==> config.mk <==
export PLATFORM = asap7
export DESIGN_NAME = pc_ctrl
export DESIGN_NICKNAME = d
export VERILOG_FILES = /design/src/rtl/pc_ctrl.sv
export SDC_FILE = /design/constraint.sdc
export NUM_CORES = 1
export LEC_CHECK = 0
export ABC_AREA = 1
export BUFFER_PORTS_ARGS = -buffer_cell BUFx4_ASAP7_75t_R
export CAP_MARGIN = 10
export CORE_MARGIN = 1
export CORE_UTILIZATION = 52
export CORNER = BC
export CTS_BUF_LIST = BUFx4_ASAP7_75t_R
export CTS_CLUSTER_DIAMETER = 5
export DETAILED_ROUTE_END_ITERATION = 8
export GPL_TIMING_DRIVEN = 0
export PLACE_DENSITY = 0.8
export RECOVER_POWER = 100
export SYNTH_ARGS = -nofsm -noshare
export SYNTH_HDL_FRONTEND = slang
export SYNTH_SLANG_ARGS = --single-unit
export TNS_END_PERCENT = 30
==> constraint.sdc <==
# times in ps, capacitances in fF
create_clock -name clk -period 174 [get_ports clk]
set_input_delay 17.4 -clock clk [delete_from_list [all_inputs] [get_ports clk]]
set_output_delay 17.4 -clock clk [all_outputs]
set_load 0.5 [all_outputs]
==> src/rtl/pc_ctrl.sv <==
// Program-counter unit: boot delay, fetch handshake, stall, redirect,
// halt/resume, exception entry with EPC capture and eret return.
module pc_ctrl #(
  parameter int          AW        = 32,
  parameter logic [31:0] RESET_VEC = 32'h0000_3000,
  parameter logic [31:0] EXC_VEC   = 32'h0000_4180,
  parameter int          BOOT_WAIT = 2
) (
  input  logic          clk,
  input  logic          rst,
  input  logic [AW-1:2] npc,
  input  logic          fetch_ready,
  input  logic          stall,
  input  logic          redirect,
  input  logic [AW-1:2] redirect_pc,
  input  logic          exc,
  input  logic          eret,
  input  logic          halt,
  input  logic          resume,
  output logic [AW-1:2] pc,
  output logic          pc_valid,
  output logic [AW-1:2] epc,
  output logic          in_exc,
  output logic [1:0]    dbg_state
);

  // Handshake: pc is a fetch address only while pc_valid=1; imem takes it
  // in any cycle where fetch_ready=1, and the pc then advances to npc
  // unless stalled or overridden by a higher-priority event.

  typedef enum logic [1:0] {
    ST_BOOT = 2'd0,
    ST_RUN  = 2'd1,
    ST_HALT = 2'd2
  } state_t;

  localparam logic [AW-1:2] RST_PC    = RESET_VEC[AW-1:2];
  localparam logic [AW-1:2] EXC_PC    = EXC_VEC[AW-1:2];
  localparam logic [3:0]    BOOT_LAST = 4'(BOOT_WAIT - 1);

  state_t        state_q, state_d;
  logic [3:0]    cnt_q, cnt_d;
  logic [AW-1:2] pc_q, pc_d;
  logic [AW-1:2] epc_q, epc_d;
  logic          in_exc_q, in_exc_d;
  logic          valid_q, valid_d;

  always_ff @(posedge clk or negedge rst) begin
    if (!rst) begin
      state_q  <= ST_BOOT;
      cnt_q    <= 4'd0;
      pc_q     <= RST_PC;
      epc_q    <= '0;
      in_exc_q <= 1'b0;
      valid_q  <= 1'b0;
    end else begin
      state_q  <= state_d;
      cnt_q    <= cnt_d;
      pc_q     <= pc_d;
      epc_q    <= epc_d;
      in_exc_q <= in_exc_d;
      valid_q  <= valid_d;
    end
  end

  always_comb begin
    state_d  = state_q;
    cnt_d    = cnt_q;
    pc_d     = pc_q;
    epc_d    = epc_q;
    in_exc_d = in_exc_q;
    case (state_q)
      ST_BOOT: begin
        cnt_d = cnt_q + 4'd1;
        if (cnt_q == BOOT_LAST) state_d = ST_RUN;
      end
      ST_RUN: begin
        if (exc) begin
          pc_d = EXC_PC;
          // A nested exception keeps the EPC of the outermost one.
          if (!in_exc_q) begin
            epc_d    = pc_q;
            in_exc_d = 1'b1;
          end
        end else if (eret && in_exc_q) begin
          pc_d     = epc_q;
          in_exc_d = 1'b0;
        end else if (redirect) begin
          pc_d = redirect_pc;
        end else if (halt) begin
          state_d = ST_HALT;
        end else if (fetch_ready && !stall) begin
          pc_d = npc;
        end
      end
      ST_HALT: begin
        if (exc) begin
          pc_d    = EXC_PC;
          state_d = ST_RUN;
          if (!in_exc_q) begin
            epc_d    = pc_q;
            in_exc_d = 1'b1;
          end
        end else if (resume) begin
          state_d = ST_RUN;
        end
      end
      default: state_d = ST_BOOT;
    endcase
    valid_d = (state_d == ST_RUN);
  end

  assign pc        = pc_q;
  assign pc_valid  = valid_q;
  assign epc       = epc_q;
  assign in_exc    = in_exc_q;
  assign dbg_state = state_q;

endmodule

### Yosys cells after proc, flatten, opt, wreduce, memory -nomap -nowiden

Cells that the tools add are included.

| storage, ports and cells | value |
|---|---|
| input port bits | 69 |
| output and inout bits | 64 |
| word-level logic and storage cells | 44 |
| flip-flop bits (word level) | 68 |

| cells by class | value |
|---|---|
| multiplexer cells | 19 |
| bitwise operators | 1 |
| equal/unequal tests | 8 |
| reduce and logical (&&, ||, !) cells | 9 |
| $add $sub $neg | 1 |

Operator list:

| operator | count |
|---|---|
| 30-bit 2-to-1 mux | 6 |
| 30-bit one-hot mux with 2 select lines | 1 |
| 2-bit 2-to-1 mux | 7 |
| 5-bit != test (second input constant) | 2 |
| 2-bit one-hot mux with 3 select lines | 1 |
| 3-bit AND reduction | 2 |
| 4-bit by 1-bit adder with 4-bit output (second input constant) | 1 |
| 2-bit by 1-bit equality test with 1-bit output (second input constant) | 2 |
| 4-bit by 1-bit equality test with 1-bit output (second input constant) | 1 |
| 4-bit AND reduction | 1 |
| 1-bit 2-to-1 mux | 3 |
| 3-bit != test (second input constant) | 1 |
| 2-bit equality test (second input constant) | 1 |
| 1-bit logical AND | 2 |
| 2-bit logical NOT | 1 |
| 2-bit != test (second input constant) | 1 |
| 1-bit one-hot mux with 2 select lines | 1 |
| 2-bit nonzero test | 1 |
| 2-bit OR reduction | 1 |
| 1-bit logical NOT | 1 |
| 1-bit NOT | 1 |

### Logic depth before layout (Yosys ltp)

Gate-level depths: netlist (run 1).

| logic depth | value |
|---|---|
| depth in word-level cells | 8 |
| gate-level depth with buffers | 9 |
| depth with buffers taken out | 7 |

### Worst setup path before layout (run 1)

Ideal clock, no wire load.

| timing path | value |
|---|---|
| kind | register to register |
| start | reg in_exc_q, in the netlist in_exc |
| end | reg pc_q (netlist bit pc[23]) |
| clock period less this slack | 176.6 ps |
| buffers on the path | 3 |
| stages on the path, launching flop included | 10 |
| arrival | 161.6 ps |
| data required time | 159.0 ps |
| setup slack | -2.6 ps |
| setup time | 15.0 ps |
| cells stage by stage | DFFASRHQNx1 BUFx6f INVx3 BUFx6f BUFx5 NAND3x1 NAND2x1 NOR2x1 NAND3x2 NAND2x2 |

| between the ends | value |
|---|---|
| word-level cells in the longest chain between the ends | 4 |
| elaborated cells between the ends (all ways) | 7 |
| classes of those cells | eq/ne (2); mux (3); reduce/logical (2) |

RTL lines:

| item | line | text |
|---|---|---|
| start, declared | 45 | `logic in_exc_q, in_exc_d;` |
| start signal, assigned | 61 | `in_exc_q <= in_exc_d;` |
| 1-bit logical AND * | 85 | `end else if (eret && in_exc_q) begin` |
| 30-bit 2-to-1 mux | 85 |  |
| 30-bit 2-to-1 mux | 78 | `if (exc) begin` |
| 30-bit one-hot mux with 2 select lines | 72 | `case (state_q)` |
| end signal, assigned | 59 | `pc_q <= pc_d;` |
| end, declared | 43 | `logic [AW-1:2] pc_q, pc_d;` |

Every way passes the cells marked *; elsewhere a longest branch is shown, timed or not.
A chain may end at the register's enable or synchronous reset.

### Final worst setup path (run 1)

| timing path | value |
|---|---|
| start | reg state_q[0], in the netlist dbg_state[0] |
| end | reg pc_q (netlist bit pc[4]) |

| between the ends | value |
|---|---|
| word-level cells in the longest chain between the ends | 3 |
| elaborated cells between the ends (all ways) | 8 |
| classes of those cells | eq/ne (5); mux (1); reduce/logical (2) |

RTL lines:

| item | line | text |
|---|---|---|
| start, declared | 41 | `state_t state_q, state_d;` |
| start signal, assigned | 57 | `state_q <= state_d;` |
| 2-bit by 1-bit equality test with 1-bit output / 2-bit equality test (equally long branches) | 72 |  |
| 5-bit != test (no source line) (tied with other cells) | n/a |  |
| 4-bit AND reduction (no source line) | n/a |  |

Parallel ways exist; a longest one is shown, timed or not.

==> results.tsv, run 1 <==
metric	value	unit
RSZ-0062 raised after global routing	yes	
H-tree depth	3	
Clock Path Buffers	2	
Worst slew margin	16.2	%
sequential area share after synthesis	31.8	%
# diodes	0	
critical setup path kind	reg2reg	
Min Hold Slack	3.86	ps
PwrDens	40200	mW/mm²
worst skew pair latency	47	ps
worst r2r src	dbg_state[0]$_DFF_PN0_	
Fill cells	753	
Hold Crit Start	resume	
CP Cell Sequence	BUFx6f, XOR2x2, NAND2x2, INVx5, BUFx12f, NAND3x2, NAND2x2	
DRT Wirelength	1.78	mm
R2R Path End	pc[4]$_DFFE_PN0P_	
Tcrit/Tclk final	107	%
drt wl/cell	1.96	µm
Mapped Avg Cell Area	0.138	µm²
count of final hold-check violations	0	
Buffers & Inverters on Critical Path	3	
die height	14.4	µm
Hold Crit Class	in2reg	
Pwr Total	4.22	mW
Max IR drop VDD	11.4	mV
leakage	62.3	nW
Worst-path clk slew	15	ps
cell repeated most along the worst path	NAND2x2	
CP startpoint	dbg_state[0]$_DFF_PN0_	
Detailed Place HPWL	1.31	mm
largest net degree at the start of global routing	68	
IO buf count	130	
FP Rows	45	
Fmax achieved	5390	MHz
Starting Density	53.2	%
CP max-delay cell	DFFASRHQNx1	
slack of the critical path	-11.6	ps
failing checks	negative setup slack	
Max Cap Violations	0	
run status	finished, violations left	
Hold Crit Endpoint	dbg_state[1]$_DFF_PN0_	
Post-synth ARST share	100	%
worst r2r path cells	7	
final net count	885	
die area	207	µm²
synth warn	1	
Setup-failing EPs final	61	
Pins Over Slew Limit	0	
DR iter-0 viols	78	
via count	5657	
I/O Pins	133	
total CTS buffers	9	
Worst path depth	7	
GRT Total Usage	10.8	%
total gr overflow	0	
Largest delay share family, worst path	buffers and inverters	
DRC	0	
first-pass GRT wire length	2.84	mm
Core ar.	150	µm²
Arrival @ worst endpoint	218	ps
Cell Area, Synth	79.9	µm²
gpl congestion	0.567	
Critical Path Start Type	flip-flop	
clock period minus worst slack	186	ps
register area	25.4	µm²
WHS Path Cells	4	
CTS Sinks	67	
Yosys reg bits	67	
CTS tree	done	
dpl ws	-15.5	ps
vias in the first global route	5683	
R2R Setup Slk	-12	ps
Cell variety after synth	28	
Syn Inst Count	578	
CP peak stage delay	44	ps
Root Buffer	BUFx4	
post-route clock skew	2.68	ps
worst-margin pin slew	268	ps
post-route ant nets	0	
synth-to-layout area growth	31.5	%
mean number of vias per cell	6.21	
footprint of the multi-input gates	45.4	µm²
Worst Setup End Kind	flip-flop	
die width	14.4	µm
top_reg_cell synth	DFFASRHQNx1	
CP max FO	6	
TritonRoute pass-1 iters	4	
Data required, critical path	207	ps
share of cells above drive strength 1	40.2	%
-- cells in the final DEF, fill, tap and decap left out --
| cell | n |
|---|---|
| BUFx2 | 16 |
| NAND2x1 | 61 |
| NOR3x1 | 4 |
| BUFx6f | 18 |
| NAND3x1 | 27 |
| NAND3x2 | 31 |
| INVx1 | 98 |
| AO21x1 | 31 |
| DFFASRHQNx1 | 67 |
| INVx5 | 2 |
| TIEHIx1 | 67 |
| OAI22x1 | 1 |
| BUFx4 | 141 |
| BUFx4f | 5 |
| NOR2x1 | 64 |
| AND3x1 | 3 |
| AOI21x1 | 31 |
| INVx4 | 2 |
| AND2x2 | 4 |
| INVx2 | 5 |
| BUFx3 | 21 |
| BUFx12f | 12 |
| OR2x2 | 27 |
| OA21x2 | 1 |
| XOR2x2 | 5 |
| NAND2x2 | 34 |
| OAI21x1 | 37 |
| NOR2x2 | 6 |
-- routing by layer --
metal	routed length [µm]	global-route usage, %	up-vias
M1	-	-	2144
M2	637	24.4	3041
M3	888	21.6	383
M4	179	2.99	89
M5	78	3.57	0
M6	0	0	0
M7	0	0	-
-- state kept, by name, summed over array words and instances, names as in the netlist --
name	flops
epc	30
cnt_q	4
pc	30
dbg_state	2
in_exc	1
-- kinds of logic after synthesis --
logic type | share of synthesized area, %
xor gates and xnor gates | 1.00
and+or+nand+nor | 41.7
buffers and inverters | 11.8
other | 0.0547
AOI/OAI and AO/OA | 13.6
DFF | 31.8
-- synthesized netlist by cell type, drive strengths merged (5+ instances only) --
cell	instances	share of area (%)
NOR2	70	7.8
AO21	31	3.4
OAI21	37	5.4
DFFASRHQN	67	32
INV	103	5.8
AOI21	31	4.5
NAND3	58	17
NAND2	95	13
BUF	40	6.0
XOR2	5	1.0
OR2	27	3.0
-- cell type report --
type | count | share of cell area [%]
multi-input cells | 367 | 43.2
flip-flops and latches | 67 | 24.2
repair buffers | 161 | 16.0
plain buffers | 40 | 5.45
inverters | 103 | 4.49
tie cells | 67 | 2.79
well taps | 90 | 2.50
clock buffers | 12 | 1.17
clock inverters | 4 | 0.222
-- tightest hold or removal path, cell delays in order --
cell	delay, ps
BUFx2	10
BUFx4	16
BUFx2	13
OAI22x1	6
-- stage by stage --
stage	cell area (µm²)	utilization [%]	setup TNS, ps	instances
CTS	104	69.3	-260	906
global route	105	70.0	-630	911
finish	105	70.0	-392	911
global placement	98.7	65.7	-427	864
floorplan	82.8	-	0	644
detailed placement	98.7	65.7	-499	864
-- report_power, final --
part	switching [mW]	total, mW	internal, mW	leakage [nW]
clock network	0.206	0.376	0.171	1.04
registers	0.184	1.05	0.862	7.35
logic	1.45	2.80	1.35	53.9
-- timing repair --
action | CTS | global route
hold buffers | 5 | 1
resized for setup | 39 | 16
endpoints found under the setup margin | 62 | 62
endpoints found under the hold margin | 25 | 1
setup buffers | 15 | 2
gates cloned | 6 | 2
pin swaps | 6 | 3
-- worst max path at each step --
stage | to | slack (ps)
after CTS | pc[29]$_DFFE_PN0P_ | -7
after global placement | pc[6]$_DFFE_PN0P_ | -15
after floorplan | pc[10]$_DFFE_PN0P_ | 0.6
after global routing | pc[4]$_DFFE_PN0P_ | -15
after detailed placement | pc[5]$_DFFE_PN0P_ | -16
final | pc[4]$_DFFE_PN0P_ | -12
No activity file was read; power rests on OpenSTA's default activity.
==> inputs of run 2 (changes only) <==
--- a/config.mk
+++ b/config.mk
@@ -9,13 +9,13 @@
 export BUFFER_PORTS_ARGS = -buffer_cell BUFx4_ASAP7_75t_R
 export CAP_MARGIN = 10
 export CORE_MARGIN = 1
-export CORE_UTILIZATION = 52
+export CORE_UTILIZATION = 62
 export CORNER = BC
 export CTS_BUF_LIST = BUFx4_ASAP7_75t_R
 export CTS_CLUSTER_DIAMETER = 5
 export DETAILED_ROUTE_END_ITERATION = 8
 export GPL_TIMING_DRIVEN = 0
-export PLACE_DENSITY = 0.8
+export PLACE_DENSITY = 0.9
 export RECOVER_POWER = 100
 export SYNTH_ARGS = -nofsm -noshare
 export SYNTH_HDL_FRONTEND = slang
==> constraint.sdc (replaced) <==
# times in ps, capacitances in fF
create_clock -name clk -period 229 [get_ports clk]
set_input_delay 22.9 -clock clk [delete_from_list [all_inputs] [get_ports clk]]
set_output_delay 22.9 -clock clk [all_outputs]
set_load 0.5 [all_outputs]
==> run 2 against run 1 <==
  * The run now ends clean
  * Critical path depth increased by 1
  * Non-clock buffer count decreased by 27
  * Global-route usage increased by 1.3 points
  * Die area decreased by 14%
  * Flip-flop and latch count unchanged
  * Worst hold slack improved by 3.7 ps
  * Clock skew increased by 0.13 ps
  * Sequential share of layout area increased by 1.4 points
  * Setup slack improved by 26 ps
  * Fmax decreased by 14%
  * Register-to-register slack improved by 26 ps
==> results.tsv, run 2 (synthesis gave the netlist of run 1 again) <==
metric	value	unit
run status	finished clean	
Post-CTS Hold Buffers	4	
# diodes	0	
Pins Over Slew Limit	0	
total CTS buffers	9	
Fmax achieved	4660	MHz
Setup-failing EPs final	0	
PwrDens	29500	mW/mm²
CP Cell Sequence	BUFx2, INVx1, NOR2x1, NAND2x1, NAND2x2, BUFx2, OAI21x1, NAND2x2	
DRC	0	
CTS tree	done	
die area	178	µm²
total gr overflow	0	
Hold Crit Class	in2reg	
Core ar.	125	µm²
FP Rows	41	
clock period minus worst slack	215	ps
Worst slew margin	23.2	%
Max Cap Violations	0	
IO buf count	130	
Worst-path clk slew	16	ps
Root Buffer	BUFx4	
largest net degree at the start of global routing	68	
commonest non-fill, non-tap cell in the layout	BUFx4	
total negative slack	0	ps
most frequent cells in the layout	BUFx4, INVx1, NOR2x1, DFFASRHQNx1, TIEHIx1	
Routed M2 length	540	µm
Data required, critical path	262	ps
leakage	56.0	nW
Clock Path Buffers	2	
critical setup path kind	reg2reg	
GRT Total Usage	12.1	%
CP max-delay cell	DFFASRHQNx1	
die width	13.4	µm
mean number of vias per cell	6.35	
RSZ-0062 raised after global routing	no	
vias in the first global route	5621	
I/O Pins	133	
drt wl/cell	1.91	µm
DRT Wirelength	1.67	mm
post-CTS sizing	0	
Starting Density	64.0	%
DP Cell Count	856	
gpl congestion	0.533	
die height	13.4	µm
synth-to-layout area growth	24.2	%
CP peak stage delay	40	ps
Post-CTS Setup Bufs	0	
Max IR drop VDD	15.7	mV
post-route ant nets	0	
via count	5554	
Arrival @ worst endpoint	247	ps
Critical Path Start Type	flip-flop	
first-pass GRT wire length	2.73	mm
Routed M3 length	860	µm
fin cells	875	
DR iter-0 viols	86	
worst-margin pin slew	246	ps
CP max FO	10	
CTS Sinks	67	
TritonRoute pass-1 iters	4	
worst skew pair latency	47	ps
H-tree depth	3	
Tcrit/Tclk final	93.8	%
post-route clock skew	2.82	ps
Routed M4 length	184	µm
Worst Setup End Kind	flip-flop	
share of cells above drive strength 1	36.7	%
final net count	858	
Detailed Place HPWL	1.30	mm
Fill cells	628	
count of final hold-check violations	0	
run 2: cell count changes in the layout (fill, tap and decap cells not counted), sizes merged:
cell	previous run	this run
BUF	213	184
INV	107	108
run 2: path summary, 6_finish.rpt:
| path | slack [ps] | cells past startpoint | endpoint | startpoint |
|---|---|---|---|---|
| worst max-delay path | 14 | 8 | pc[27]$_DFFE_PN0P_ | dbg_state[0]$_DFF_PN0_ |
| worst min-delay path | 8 | 4 | in_exc$_DFFE_PN0P_ | exc |
| worst max register to register | 14 | 8 | pc[27]$_DFFE_PN0P_ | dbg_state[0]$_DFF_PN0_ |
| worst min register to register | 51 | 2 | epc[6]$_DFFE_PN0P_ | pc[6]$_DFFE_PN0P_ |
| max in group asynchronous | 109 | 2 | pc[12]$_DFFE_PN1P_ | rst |
| min in group asynchronous | 29 | 2 | epc[23]$_DFFE_PN0P_ | rst |
run 2: stage by stage:
| stage | worst slack [ps] | hold slack (ps) | instance area, µm² | power (mW) | utilization, % |
|---|---|---|---|---|---|
| detailed placement | 38.8 | 35.6 | 98.5 | 2.70 | 78.8 |
| global route | 7.24 | 5.04 | 99.3 | 3.03 | 79.5 |
| floorplan | 52.4 | -2.89 | 82.8 | 2.21 | - |
| finish | 14.2 | 7.52 | 99.3 | 2.93 | 79.5 |
| global placement | 40.5 | 35.3 | 98.5 | 2.67 | 78.8 |
| CTS | 19.8 | 4.83 | 100 | 2.97 | 80.1 |
run 2: report_power, final:
part | total, mW | leakage, nW | switching, mW | internal, mW
Sequential | 0.792 | 7.35 | 0.138 | 0.655
Clock | 0.265 | 0.924 | 0.154 | 0.111
Combinational | 1.87 | 47.8 | 1.03 | 0.840
run 2: critical path: cells and delay by family, from the launching register on:
family / cells / cell delay [ps]
DFF: 1 / 40
AOI/OAI and AO/OA: 1 / 15
and+or+nand+nor: 4 / 60
buffers and inverters: 3 / 79
run 2: cell type report:
class	instances	area [µm²]	share of cell area, %
Sequential cell	67	25.4	25.6
Multi-Input combinational cell	367	44.5	44.8
Tap cell	82	2.39	2.41
Clock buffer	10	1.02	1.03
Clock inverter	5	0.292	0.294
Tie cell	67	2.93	2.95
Timing Repair Buffer	134	13.5	13.6
Inverter	103	4.62	4.66
Buffer	40	4.59	4.63
run 2: per-layer routing:
layer	vias to the layer above	global-route usage (%)	part of all wire, %
M7	-	0	0
M6	0	0	0
M3	412	25.2	51
M2	2961	25.7	32
M1	2091	-	-
M5	0	4.82	5.2
M4	90	3.58	11
